## config.mk

```make
export PLATFORM = asap7
export DESIGN_NAME = uart_word_tx_flat
export DESIGN_NICKNAME = d
export VERILOG_FILES = /design/src/rtl/uart_pkg.sv /design/src/rtl/uart_word_tx_if.sv /design/src/rtl/uart_tx_byte.sv /design/src/rtl/uart_word_tx.sv /design/src/flat_wrapper.sv
export SDC_FILE = /design/constraint.sdc
export NUM_CORES = 1
export LEC_CHECK = 0
export ABC_AREA = 1
export ABC_CLOCK_PERIOD_IN_PS = 760
export BUFFER_PORTS_ARGS = -buffer_cell BUFx2_ASAP7_75t_R
export CELL_PAD_IN_SITES_DETAIL_PLACEMENT = 1
export CELL_PAD_IN_SITES_GLOBAL_PLACEMENT = 1
export CORE_MARGIN = 1
export CORE_UTILIZATION = 51
export CORNER = WC
export CTS_CLUSTER_SIZE = 24
export DETAILED_ROUTE_END_ITERATION = 10
export PLACE_DENSITY_LB_ADDON = 0.2
export SLEW_MARGIN = 5
export SYNTH_ARGS = -nofsm -noshare
export SYNTH_HDL_FRONTEND = slang
export SYNTH_SLANG_ARGS = --single-unit
export TNS_END_PERCENT = 1
```

## constraint.sdc

```tcl
# times in ps, capacitances in fF
create_clock -name clk_in -period 760 [get_ports clk_in]
set_input_delay 152 -clock clk_in [delete_from_list [all_inputs] [get_ports clk_in]]
set_output_delay 152 -clock clk_in [all_outputs]
set_load 5 [all_outputs]
```

## src/rtl/uart_pkg.sv

```systemverilog
// uart_pkg: shared FSM state type and line-level constants for the UART transmit path
package uart_pkg;
    typedef enum logic [2:0] {IDLE, ARM, START, DATA, STOP} uart_state_e;
    localparam int DATA_BITS = 8;
    localparam logic START_LEVEL = 1'b0;
    localparam logic IDLE_LEVEL = 1'b1;
endpackage

```

## src/rtl/uart_word_tx_if.sv

```systemverilog
// uart_word_tx_if: word valid/ready handshake between a word producer and uart_word_tx
//   word_valid  producer -> tx  word_in holds a word to send
//   word_in     producer -> tx  word to transmit (8*WORD_BYTES bits)
//   word_ready  tx -> producer  transmitter can accept a word this cycle
interface uart_word_tx_if #(parameter int WORD_BYTES = 2);
    logic word_valid;
    logic [8*WORD_BYTES-1:0] word_in;
    logic word_ready;
    modport master(output word_valid, word_in, input word_ready);
    modport slave(input word_valid, word_in, output word_ready);
endinterface

```

## src/rtl/uart_tx_byte.sv

```systemverilog
// uart_tx_byte: serialises one byte per handshake as an 8N1 frame (START/DATA/STOP)
//   clk_in, reset  system clock, synchronous active-high reset
//   clk_en         baud enable, one pulse per bit period
//   byte_valid     byte_in holds the next byte to frame
//   byte_in        byte to send, LSB first
//   byte_ready     idle, or in the final stop-bit period (lets the parent chain bytes gaplessly)
//   tx_data        registered serial line, idle high
module uart_tx_byte
    import uart_pkg::*;
#(
    parameter int STOP_BITS = 1
) (
    input  logic                 clk_in,
    input  logic                 reset,
    input  logic                 clk_en,
    input  logic                 byte_valid,
    input  logic [DATA_BITS-1:0] byte_in,
    output logic                 byte_ready,
    output logic                 tx_data
);
    uart_state_e state_q;
    logic [DATA_BITS-1:0] shift_q;
    logic [2:0] bit_cnt_q;
    logic [1:0] stop_cnt_q;
    logic tx_q;
    logic last_stop;

    assign last_stop = state_q == STOP && stop_cnt_q == 2'(STOP_BITS - 1);
    assign byte_ready = state_q == IDLE || last_stop;
    assign tx_data = tx_q;

    always_ff @(posedge clk_in) begin
        if (reset) begin
            state_q <= IDLE;
            shift_q <= '0;
            bit_cnt_q <= '0;
            stop_cnt_q <= '0;
            tx_q <= IDLE_LEVEL;
        end else if (clk_en) begin
            case (state_q)
                START: begin
                    state_q <= DATA;
                    tx_q <= shift_q[0];
                    shift_q <= shift_q >> 1;
                    bit_cnt_q <= '0;
                end
                DATA: begin
                    if (bit_cnt_q == 3'(DATA_BITS - 1)) begin
                        state_q <= STOP;
                        tx_q <= IDLE_LEVEL;
                        stop_cnt_q <= '0;
                    end else begin
                        tx_q <= shift_q[0];
                        shift_q <= shift_q >> 1;
                        bit_cnt_q <= bit_cnt_q + 3'd1;
                    end
                end
                default: begin
                    // IDLE or STOP: a waiting byte starts its frame on this very enable
                    if (byte_ready && byte_valid) begin
                        state_q <= START;
                        tx_q <= START_LEVEL;
                        shift_q <= byte_in;
                    end else if (last_stop || state_q != STOP) begin
                        state_q <= IDLE;
                    end else begin
                        stop_cnt_q <= stop_cnt_q + 2'd1;
                    end
                end
            endcase
        end
    end
endmodule

```

## src/rtl/uart_word_tx.sv

```systemverilog
// uart_word_tx: accepts words over valid/ready and sends their bytes as back-to-back 8N1 frames
//   clk_in, reset  system clock, synchronous active-high reset
//   clk_en         baud enable (serial_clk), one pulse per bit period
//   w              word handshake (word_valid, word_in, word_ready), slave side
//   tx_data        serial line, idle high
//   busy           a word is being transmitted
module uart_word_tx
    import uart_pkg::*;
#(
    parameter int WORD_BYTES = 2,
    parameter int MSB_FIRST = 1,
    parameter int STOP_BITS = 1
) (
    input  logic           clk_in,
    input  logic           reset,
    input  logic           clk_en,
    uart_word_tx_if.slave  w,
    output logic           tx_data,
    output logic           busy
);
    localparam int WW = DATA_BITS * WORD_BYTES;
    localparam int CW = $clog2(WORD_BYTES + 1);

    // Parent uses IDLE, ARM (waiting for the first enable) and DATA (word in flight)
    uart_state_e state_q;
    logic [WW-1:0] word_q;
    logic [CW-1:0] left_q;
    logic ready_q;
    logic busy_q;
    logic byte_valid;
    logic byte_ready;
    logic byte_fire;
    logic [DATA_BITS-1:0] cur_byte;

    // The word register shifts toward the sending end, so the current byte is always at one edge
    assign cur_byte = MSB_FIRST != 0 ? word_q[WW-1 -: DATA_BITS] : word_q[DATA_BITS-1:0];
    assign byte_valid = state_q == ARM || (state_q == DATA && left_q != '0);
    assign byte_fire = clk_en && byte_valid && byte_ready;
    assign w.word_ready = ready_q;
    assign busy = busy_q;

    always_ff @(posedge clk_in) begin
        if (reset) begin
            state_q <= IDLE;
            word_q <= '0;
            left_q <= '0;
            ready_q <= 1'b1;
            busy_q <= 1'b0;
        end else if (state_q == IDLE) begin
            if (w.word_valid && ready_q) begin
                state_q <= ARM;
                word_q <= w.word_in;
                left_q <= CW'(WORD_BYTES);
                ready_q <= 1'b0;
                busy_q <= 1'b1;
            end
        end else if (byte_fire) begin
            state_q <= DATA;
            word_q <= MSB_FIRST != 0 ? word_q << DATA_BITS : word_q >> DATA_BITS;
            left_q <= left_q - 1'b1;
        end else if (state_q == DATA && clk_en && byte_ready && left_q == '0) begin
            // Final stop period of the last byte ends here
            state_q <= IDLE;
            ready_q <= 1'b1;
            busy_q <= 1'b0;
        end
    end

    uart_tx_byte #(.STOP_BITS(STOP_BITS)) u_byte (
        .clk_in(clk_in),
        .reset(reset),
        .clk_en(clk_en),
        .byte_valid(byte_valid),
        .byte_in(cur_byte),
        .byte_ready(byte_ready),
        .tx_data(tx_data)
    );
endmodule
```

## src/flat_wrapper.sv

```systemverilog
// flat-port wrapper written by rule: the top's interface ports become plain ports
module uart_word_tx_flat import uart_pkg::*;
#(
    parameter int WORD_BYTES = 2,
    parameter int MSB_FIRST = 1,
    parameter int STOP_BITS = 1
)
  (clk_in, reset, clk_en, tx_data, busy, w_word_valid, w_word_in, w_word_ready);
  uart_word_tx_if #(.WORD_BYTES(WORD_BYTES)) w_i ();
  input  logic clk_in;
  input  logic reset;
  input  logic clk_en;
  output logic tx_data;
  output logic busy;
  input wire logic [$bits(w_i.word_valid)-1:0] w_word_valid;
  input wire logic [$bits(w_i.word_in)-1:0] w_word_in;
  output wire logic [$bits(w_i.word_ready)-1:0] w_word_ready;
  assign w_i.word_valid = w_word_valid;
  assign w_i.word_in = w_word_in;
  assign w_word_ready = w_i.word_ready;
  uart_word_tx #(.WORD_BYTES(WORD_BYTES), .MSB_FIRST(MSB_FIRST), .STOP_BITS(STOP_BITS)) u_core (.clk_in(clk_in), .reset(reset), .clk_en(clk_en), .w(w_i), .tx_data(tx_data), .busy(busy));
endmodule
```

==> run_results.csv, run 1 <==
group,metric,value,unit
outcome,outcome,"completed",
finish,n_antenna_cell,0,
sta,worstMarginPinSlew,231.3,ps
synth,syn_avg_cell_area,0.1250,sq um
sta,setup_viol,0,
sta,rsz0062_at_grt,"false",
synth,syn_area,34.26,sq um
floorplanning,die_y,10.20,um
run,drv_cap,0,
power,peakVddDrop,989.9,uV
clock_network,path_clk_slew,56,ps
finish,fin_cells,352,
critical_path,critPathArrivalTime,580,ps
clock_network,cts-htree-levels,2,
floorplanning,num_io_pins,23,
synth,yosysWarningCount,1,
sta,tns,0,ps
route,drtIter0Drc,30,
floorplanning,start_util,51.88,%
clock_network,clock_path_buffers,2,
sta,fmax,1910,MHz
critical_path,startpoint_type,"flip-flop",
clock_network,cts_buffers,5,
route,drc_errors,0,
finish,postLayoutCellArea,36.95,sq um
sta,timing.final.crit_share,68.89,%
synth,synth_seq_cells,39,
clock_network,cts.sinks,39,
floorplanning,core_area,66.05,sq um
clock_network,cts.repair.resized,0,
sta,relSlewSlack,27.71,%
route,dr.pass1.iters,3,
global_route,grt_pass1_vias,2186,
route,viasPerCell,6.014,
critical_path,cp.required,817,ps
finish,areaGrowthSynthToFinish,7.830,%
power,powerDensity,3304,mW/mm^2
global_route,grt_usage,7.178,%
global_route,grt_pass1_wl,955,um
synth,yosysUniqueCellTypes,25,
sta,fin_crit,523.6,ps
finish,n_fill_cell,474,
floorplanning,die_w,10.20,um
critical_path,path_class,"reg2reg",
worst_hold_path,hold_path_class,"reg2reg",
global_route,grt_max_degree,27,
sta,finClkSkew,8.118,ps
placement,dp_hpwl,418.3,um
placement,io_buffers,22,
placement,globalplace.congestion,0.5420,
route,wire_per_inst,1.545,um
clock_network,clk_latency,80,ps
critical_path,cp-end-kind,"flip-flop",
synth,synth_nets,294,
floorplanning,die_area,104.0,sq um
clock_network,cts_setup_buffers,0,
finish,layout-drive-gt1-share,26.71,%
clock_network,holdBufCountCts,0,
finish,final_util,55.94,%
critical_path,cp_max_fo,20,
route,vias,2117,
route,wirelength,544,um
sta,finalMaxSlewViolations,0,
sta,hold_violations,0,
power,p_leak,408.0,nW
clock_network,cts-root-buf,"BUFx2",
global_route,gr-total-overflow,0,
synth,yosysSeqAreaShare,33.19,%
placement,post-place-cells,344,
route,drtAntennaViolNets,0,
floorplanning,rows,30,
power,p_total,0.1221,mW
placement,placed_area,36.28,sq um
finish,final_nets,311,
synth,postSynthCellCount,274,
clock_network,cts_tree,"done",
==> path summary, 6_finish.rpt <==
kind,start,to,slack [ps],depth (start not counted)
setup / recovery,u_core.state_q[0],u_core.word_q[8],236,8
hold / removal,u_core.u_byte.tx_data,u_core.u_byte.tx_data,75,1
setup reg to reg,u_core.state_q[0],u_core.word_q[8],236,8
hold reg to reg,u_core.u_byte.tx_data,u_core.u_byte.tx_data,75,1
==> registers in the layout, indices dropped and copies added, names as in the netlist <==
signal and cells:
u_core.u_byte.bit_cnt_q 3, u_core.word_q 16, u_core.busy 1, u_core.left_q 2
u_core.state_q 2, u_core.u_byte.tx_data 1, u_core.u_byte.state_q 3, u_core.u_byte.stop_cnt_q 2
u_core.u_byte.shift_q 8, u_core.w.word_ready 1
==> power by group <==
part / internal [mW] / switching, mW / total, mW
Combinational: 0.0141 / 0.0238 / 0.0382
Clock: 0.00998 / 0.0158 / 0.0257
Sequential: 0.0547 / 0.00335 / 0.0581
Total: 0.0788 / 0.0429 / 0.122
==> per-stage QoR <==
step,hold slack (ps),worst slack (ps)
4_1_cts,76.25,240.5
5_1_grt,79.30,221.2
3_3_place_gp,77.28,256.8
3_5_place_dp,76.89,250.3
2_1_floorplan,74.39,358.1
6_report,75.22,236.4
==> cells in the mapped netlist <==
library cell  count  area share, %
OA21x2           10            3.0
INVx11            1           0.55
DFFHQNx1         39             33
NOR3x1            1           0.47
NAND2x2           6            2.6
XNOR2x2           1           0.47
BUFx12f           1           0.77
BUFx4f            1           0.34
NAND2x1          15            3.8
AOI21x1          17            5.8
OR3x2             1           0.30
BUFx6f            3            1.3
OAI21x1          22            7.5
NOR2x1           18            4.6
NAND3x1          12            5.6
OAI22x1           8            3.4
BUFx3             2           0.51
OR3x1             1           0.26
AND3x1           11            2.8
BUFx2             5            1.1
INVx1            51            6.5
AND2x2            6            1.5
AO21x1           20            5.1
INVx2             3           0.51
NOR2x2           19            8.1
==> cell families (layout without fill, tap and decap cells) <==
kind of cell	after synthesis	count (layout)	synth area share (%)
xor gates and xnor gates	1	1	0.4681
DFF	39	39	33.19
AOI/OAI and AO/OA	77	77	24.77
and+or+nand+nor	90	90	30.04
buffers and inverters	67	85	11.53
==> layer usage <==
layer  global-route usage [%]  up-vias  wire length (um)
M1                          -      899                 -
M2                      15.52     1154               230
M3                      14.95       52               272
M4                      2.702       12                29
M5                      1.553        0                12
M6                          0        0                 0
M7                          0        -                 0
==> layout make-up <==
cell class	count	area, sq um	area share, %
well taps	60	1.750	4.736
inverters	55	2.610	7.064
clock buffers	8	0.6707	1.815
flip-flops and latches	39	11.37	30.78
repair buffers	22	1.604	4.341
multi-input cells	168	18.94	51.26
==> cells in the final DEF, fill, tap and decap left out <==
master,n
BUFx2,28
XNOR2x2,1
NAND2x1,15
INVx1,50
OAI21x1,22
AO21x1,20
BUFx4f,2
INVx11,1
AOI21x1,17
NOR2x1,18
DFFHQNx1,39
INVx2,4
NAND3x1,12
NAND2x2,6
OR3x1,1
NOR3x1,1
OAI22x1,8
AND2x2,6
AND3x1,11
NOR2x2,19
OR3x2,1
OA21x2,10
==> critical path: stages, from the launching register on <==
cell and delay, ps:
DFFHQNx1 151, INVx1 52, NAND3x1 43, NOR3x1 47, NAND2x2 40, NAND2x2 73, INVx11 44, NOR2x2 26
NOR2x2 16
Note: power is estimated with default switching activity, not from simulation.
==> run 2: changes to the inputs <==
--- a/config.mk
+++ b/config.mk
@@ -6,12 +6,12 @@
 export NUM_CORES = 1
 export LEC_CHECK = 0
 export ABC_AREA = 1
-export ABC_CLOCK_PERIOD_IN_PS = 760
+export ABC_CLOCK_PERIOD_IN_PS = 520
 export BUFFER_PORTS_ARGS = -buffer_cell BUFx2_ASAP7_75t_R
 export CELL_PAD_IN_SITES_DETAIL_PLACEMENT = 1
 export CELL_PAD_IN_SITES_GLOBAL_PLACEMENT = 1
 export CORE_MARGIN = 1
-export CORE_UTILIZATION = 51
+export CORE_UTILIZATION = 47
 export CORNER = WC
 export CTS_CLUSTER_SIZE = 24
 export DETAILED_ROUTE_END_ITERATION = 10
==> constraint.sdc (replaced) <==
# times in ps, capacitances in fF
create_clock -name clk_in -period 520 [get_ports clk_in]
set_input_delay 104 -clock clk_in [delete_from_list [all_inputs] [get_ports clk_in]]
set_output_delay 104 -clock clk_in [all_outputs]
set_load 5 [all_outputs]
==> run 2 against run 1 <==
Clock-buffer cell count decreased by 2. Total power rose by 44%. Sequential share of layout area decreased by 0.40 points. Final area is 1.3% higher. Non-clock buffer count rose by 7. Via count about the same. Maximum frequency increased by 13%. Clock skew grew 1.8 ps. Combinational power grew 49%. Cell count up 2.6%. Critical path depth is the same. Critical path type unchanged. Largest cell class unchanged.
==> run_results.csv, run 2 (same netlist as run 1, synthesis figures left out) <==
group,metric,value,unit
finish,largestRegisters,"u_core.word_q (16), u_core.u_byte.shift_q (8)",
floorplanning,die_area,111.0,sq um
run,drv_cap,0,
finish,layout-drive-gt1-share,28.43,%
route,m4_length,30,um
clock_network,cts_buffers,5,
route,drtIter0Drc,29,
floorplanning,num_io_pins,23,
clock_network,cts.repair.resized,0,
sta,timing.final.crit_share,88.87,%
route,dr.pass1.iters,2,
sta,hold_violations,0,
floorplanning,die_w,10.54,um
global_route,grt_pass1_vias,2139,
finish,final_nets,318,
critical_path,cp-end-kind,"flip-flop",
placement,post-place-cells,353,
route,vias,2119,
clock_network,cts.sinks,39,
route,viasPerCell,5.870,
floorplanning,die_y,10.54,um
critical_path,critPathArrivalTime,545,ps
critical_path,path_class,"reg2reg",
placement,io_buffers,22,
placement,dp_hpwl,423.9,um
floorplanning,rows,31,
clock_network,cts_tree,"done",
sta,fin_crit,462.1,ps
route,drc_errors,0,
sta,finClkSkew,9.916,ps
sta,tns,0,ps
finish,multi_input_area,18.94,sq um
route,wire_per_inst,1.490,um
floorplanning,start_util,48.28,%
route,wirelength,538,um
route,wl_m2,227,um
critical_path,cp_max_fo,20,
sta,fmax,2164,MHz
power,swShare,36.24,%
finish,layout_commonest_cell,"INVx1",
power,p_int,0.1115,mW
finish,areaGrowthSynthToFinish,9.234,%
finish,register_area,11.37,sq um
route,drtAntennaViolNets,0,
sta,setup_viol,0,
power,p_leak,413.6,nW
outcome,outcome,"completed",
clock_network,path_clk_slew,62,ps
power,peakVddDrop,1509,uV
finish,fin_cells,361,
global_route,gr-total-overflow,0,
power,p_total,0.1755,mW
power,p_switching,0.06359,mW
placement,globalplace.congestion,0.5375,
sta,rsz0062_at_grt,"false",
critical_path,cp.required,602,ps
clock_network,holdBufCountCts,0,
critical_path,r2r_setup_slack,58,ps
global_route,grt_max_degree,21,
clock_network,clk_latency,83,ps
sta,worstMarginPinSlew,205.6,ps
global_route,grt_pass1_wl,942,um
critical_path,startpoint_type,"flip-flop",
floorplanning,core_area,70.96,sq um
finish,n_fill_cell,520,
sta,finalMaxSlewViolations,0,
clock_network,cts_setup_buffers,0,
clock_network,cts-htree-levels,2,
clock_network,clock_path_buffers,2,
clock_network,cts-root-buf,"BUFx2",
finish,largest_reg_flops,16,
global_route,grt_usage,6.495,%
power,powerDensity,4689,mW/mm^2
power,clkPwrFrac,19.7,%
power,power_frac_comb,32.5,%
route,m3_length,268,um
sta,relSlewSlack,35.76,%
power,seqPwrFrac,47.8,%
finish,final_cell_mix,"50 x INVx1, 39 x DFFHQNx1, 35 x BUFx2",
worst_hold_path,hold_path_class,"in2reg",
finish,n_antenna_cell,0,
finish,largest_register,"u_core.word_q",
==> run 2: per-stage QoR <==
| step | utilization (%) | area [sq um] | setup WS (ps) | hold WS (ps) |
|---|---|---|---|---|
| 3_5_place_dp | 51.92 | 36.84 | 70.94 | 78.77 |
| 5_1_grt | 52.74 | 37.43 | 40.69 | 30.45 |
| 2_1_floorplan | - | 34.26 | 139.0 | 74.39 |
| 4_1_cts | 52.74 | 37.43 | 63.60 | 35.48 |
| 6_report | 52.74 | 37.43 | 57.89 | 37.24 |
| 3_3_place_gp | 51.92 | 36.84 | 78.65 | 76.98 |
==> run 2: path summary, 6_finish.rpt <==
kind,start,to,cells past startpoint
setup reg to reg,u_core.left_q[0],u_core.word_q[15],8
hold / removal,w_word_in[0],u_core.word_q[0],3
hold reg to reg,u_core.u_byte.tx_data,u_core.u_byte.tx_data,1
setup / recovery,u_core.left_q[0],u_core.word_q[15],8
==> run 2: power groups by stage <==
stage / registers (mW) / clock network, mW / logic [mW]
global placement: 0.0869 / 0 / 0.0571
finish: 0.0839 / 0.0346 / 0.0569
global route: 0.0844 / 0.0377 / 0.0601
floorplan: 0.0864 / 0 / 0.0538
CTS: 0.0840 / 0.0355 / 0.0576
detailed placement: 0.0870 / 0 / 0.0575
==> run 2: routing by layer <==
layer | GRT usage (%) | vias up | share of wire, %
M7 | 0 | - | 0
M6 | 0 | 0 | 0
M5 | 1.634 | 0 | 2.0
M4 | 2.629 | 14 | 5.6
M3 | 13.23 | 48 | 50
M2 | 13.97 | 1144 | 42
M1 | - | 913 | -
==> run 2: area by class of cell <==
class	instances	area share [%]
Clock inverter	2	0.3896
Tap cell	62	4.831
Inverter	55	6.973
Clock buffer	6	1.169
Sequential cell	39	30.39
Timing Repair Buffer	29	5.649
Multi-Input combinational cell	168	50.60
==> run 2: worst max-delay path, cell delays in order, from the launching register on <==
cell and delay [ps]:
DFFHQNx1 119, NAND2x1 43, NOR2x1 27, NOR3x1 41, NAND2x2 31, NAND2x2 94, INVx11 47, NOR2x2 25
NOR2x2 19
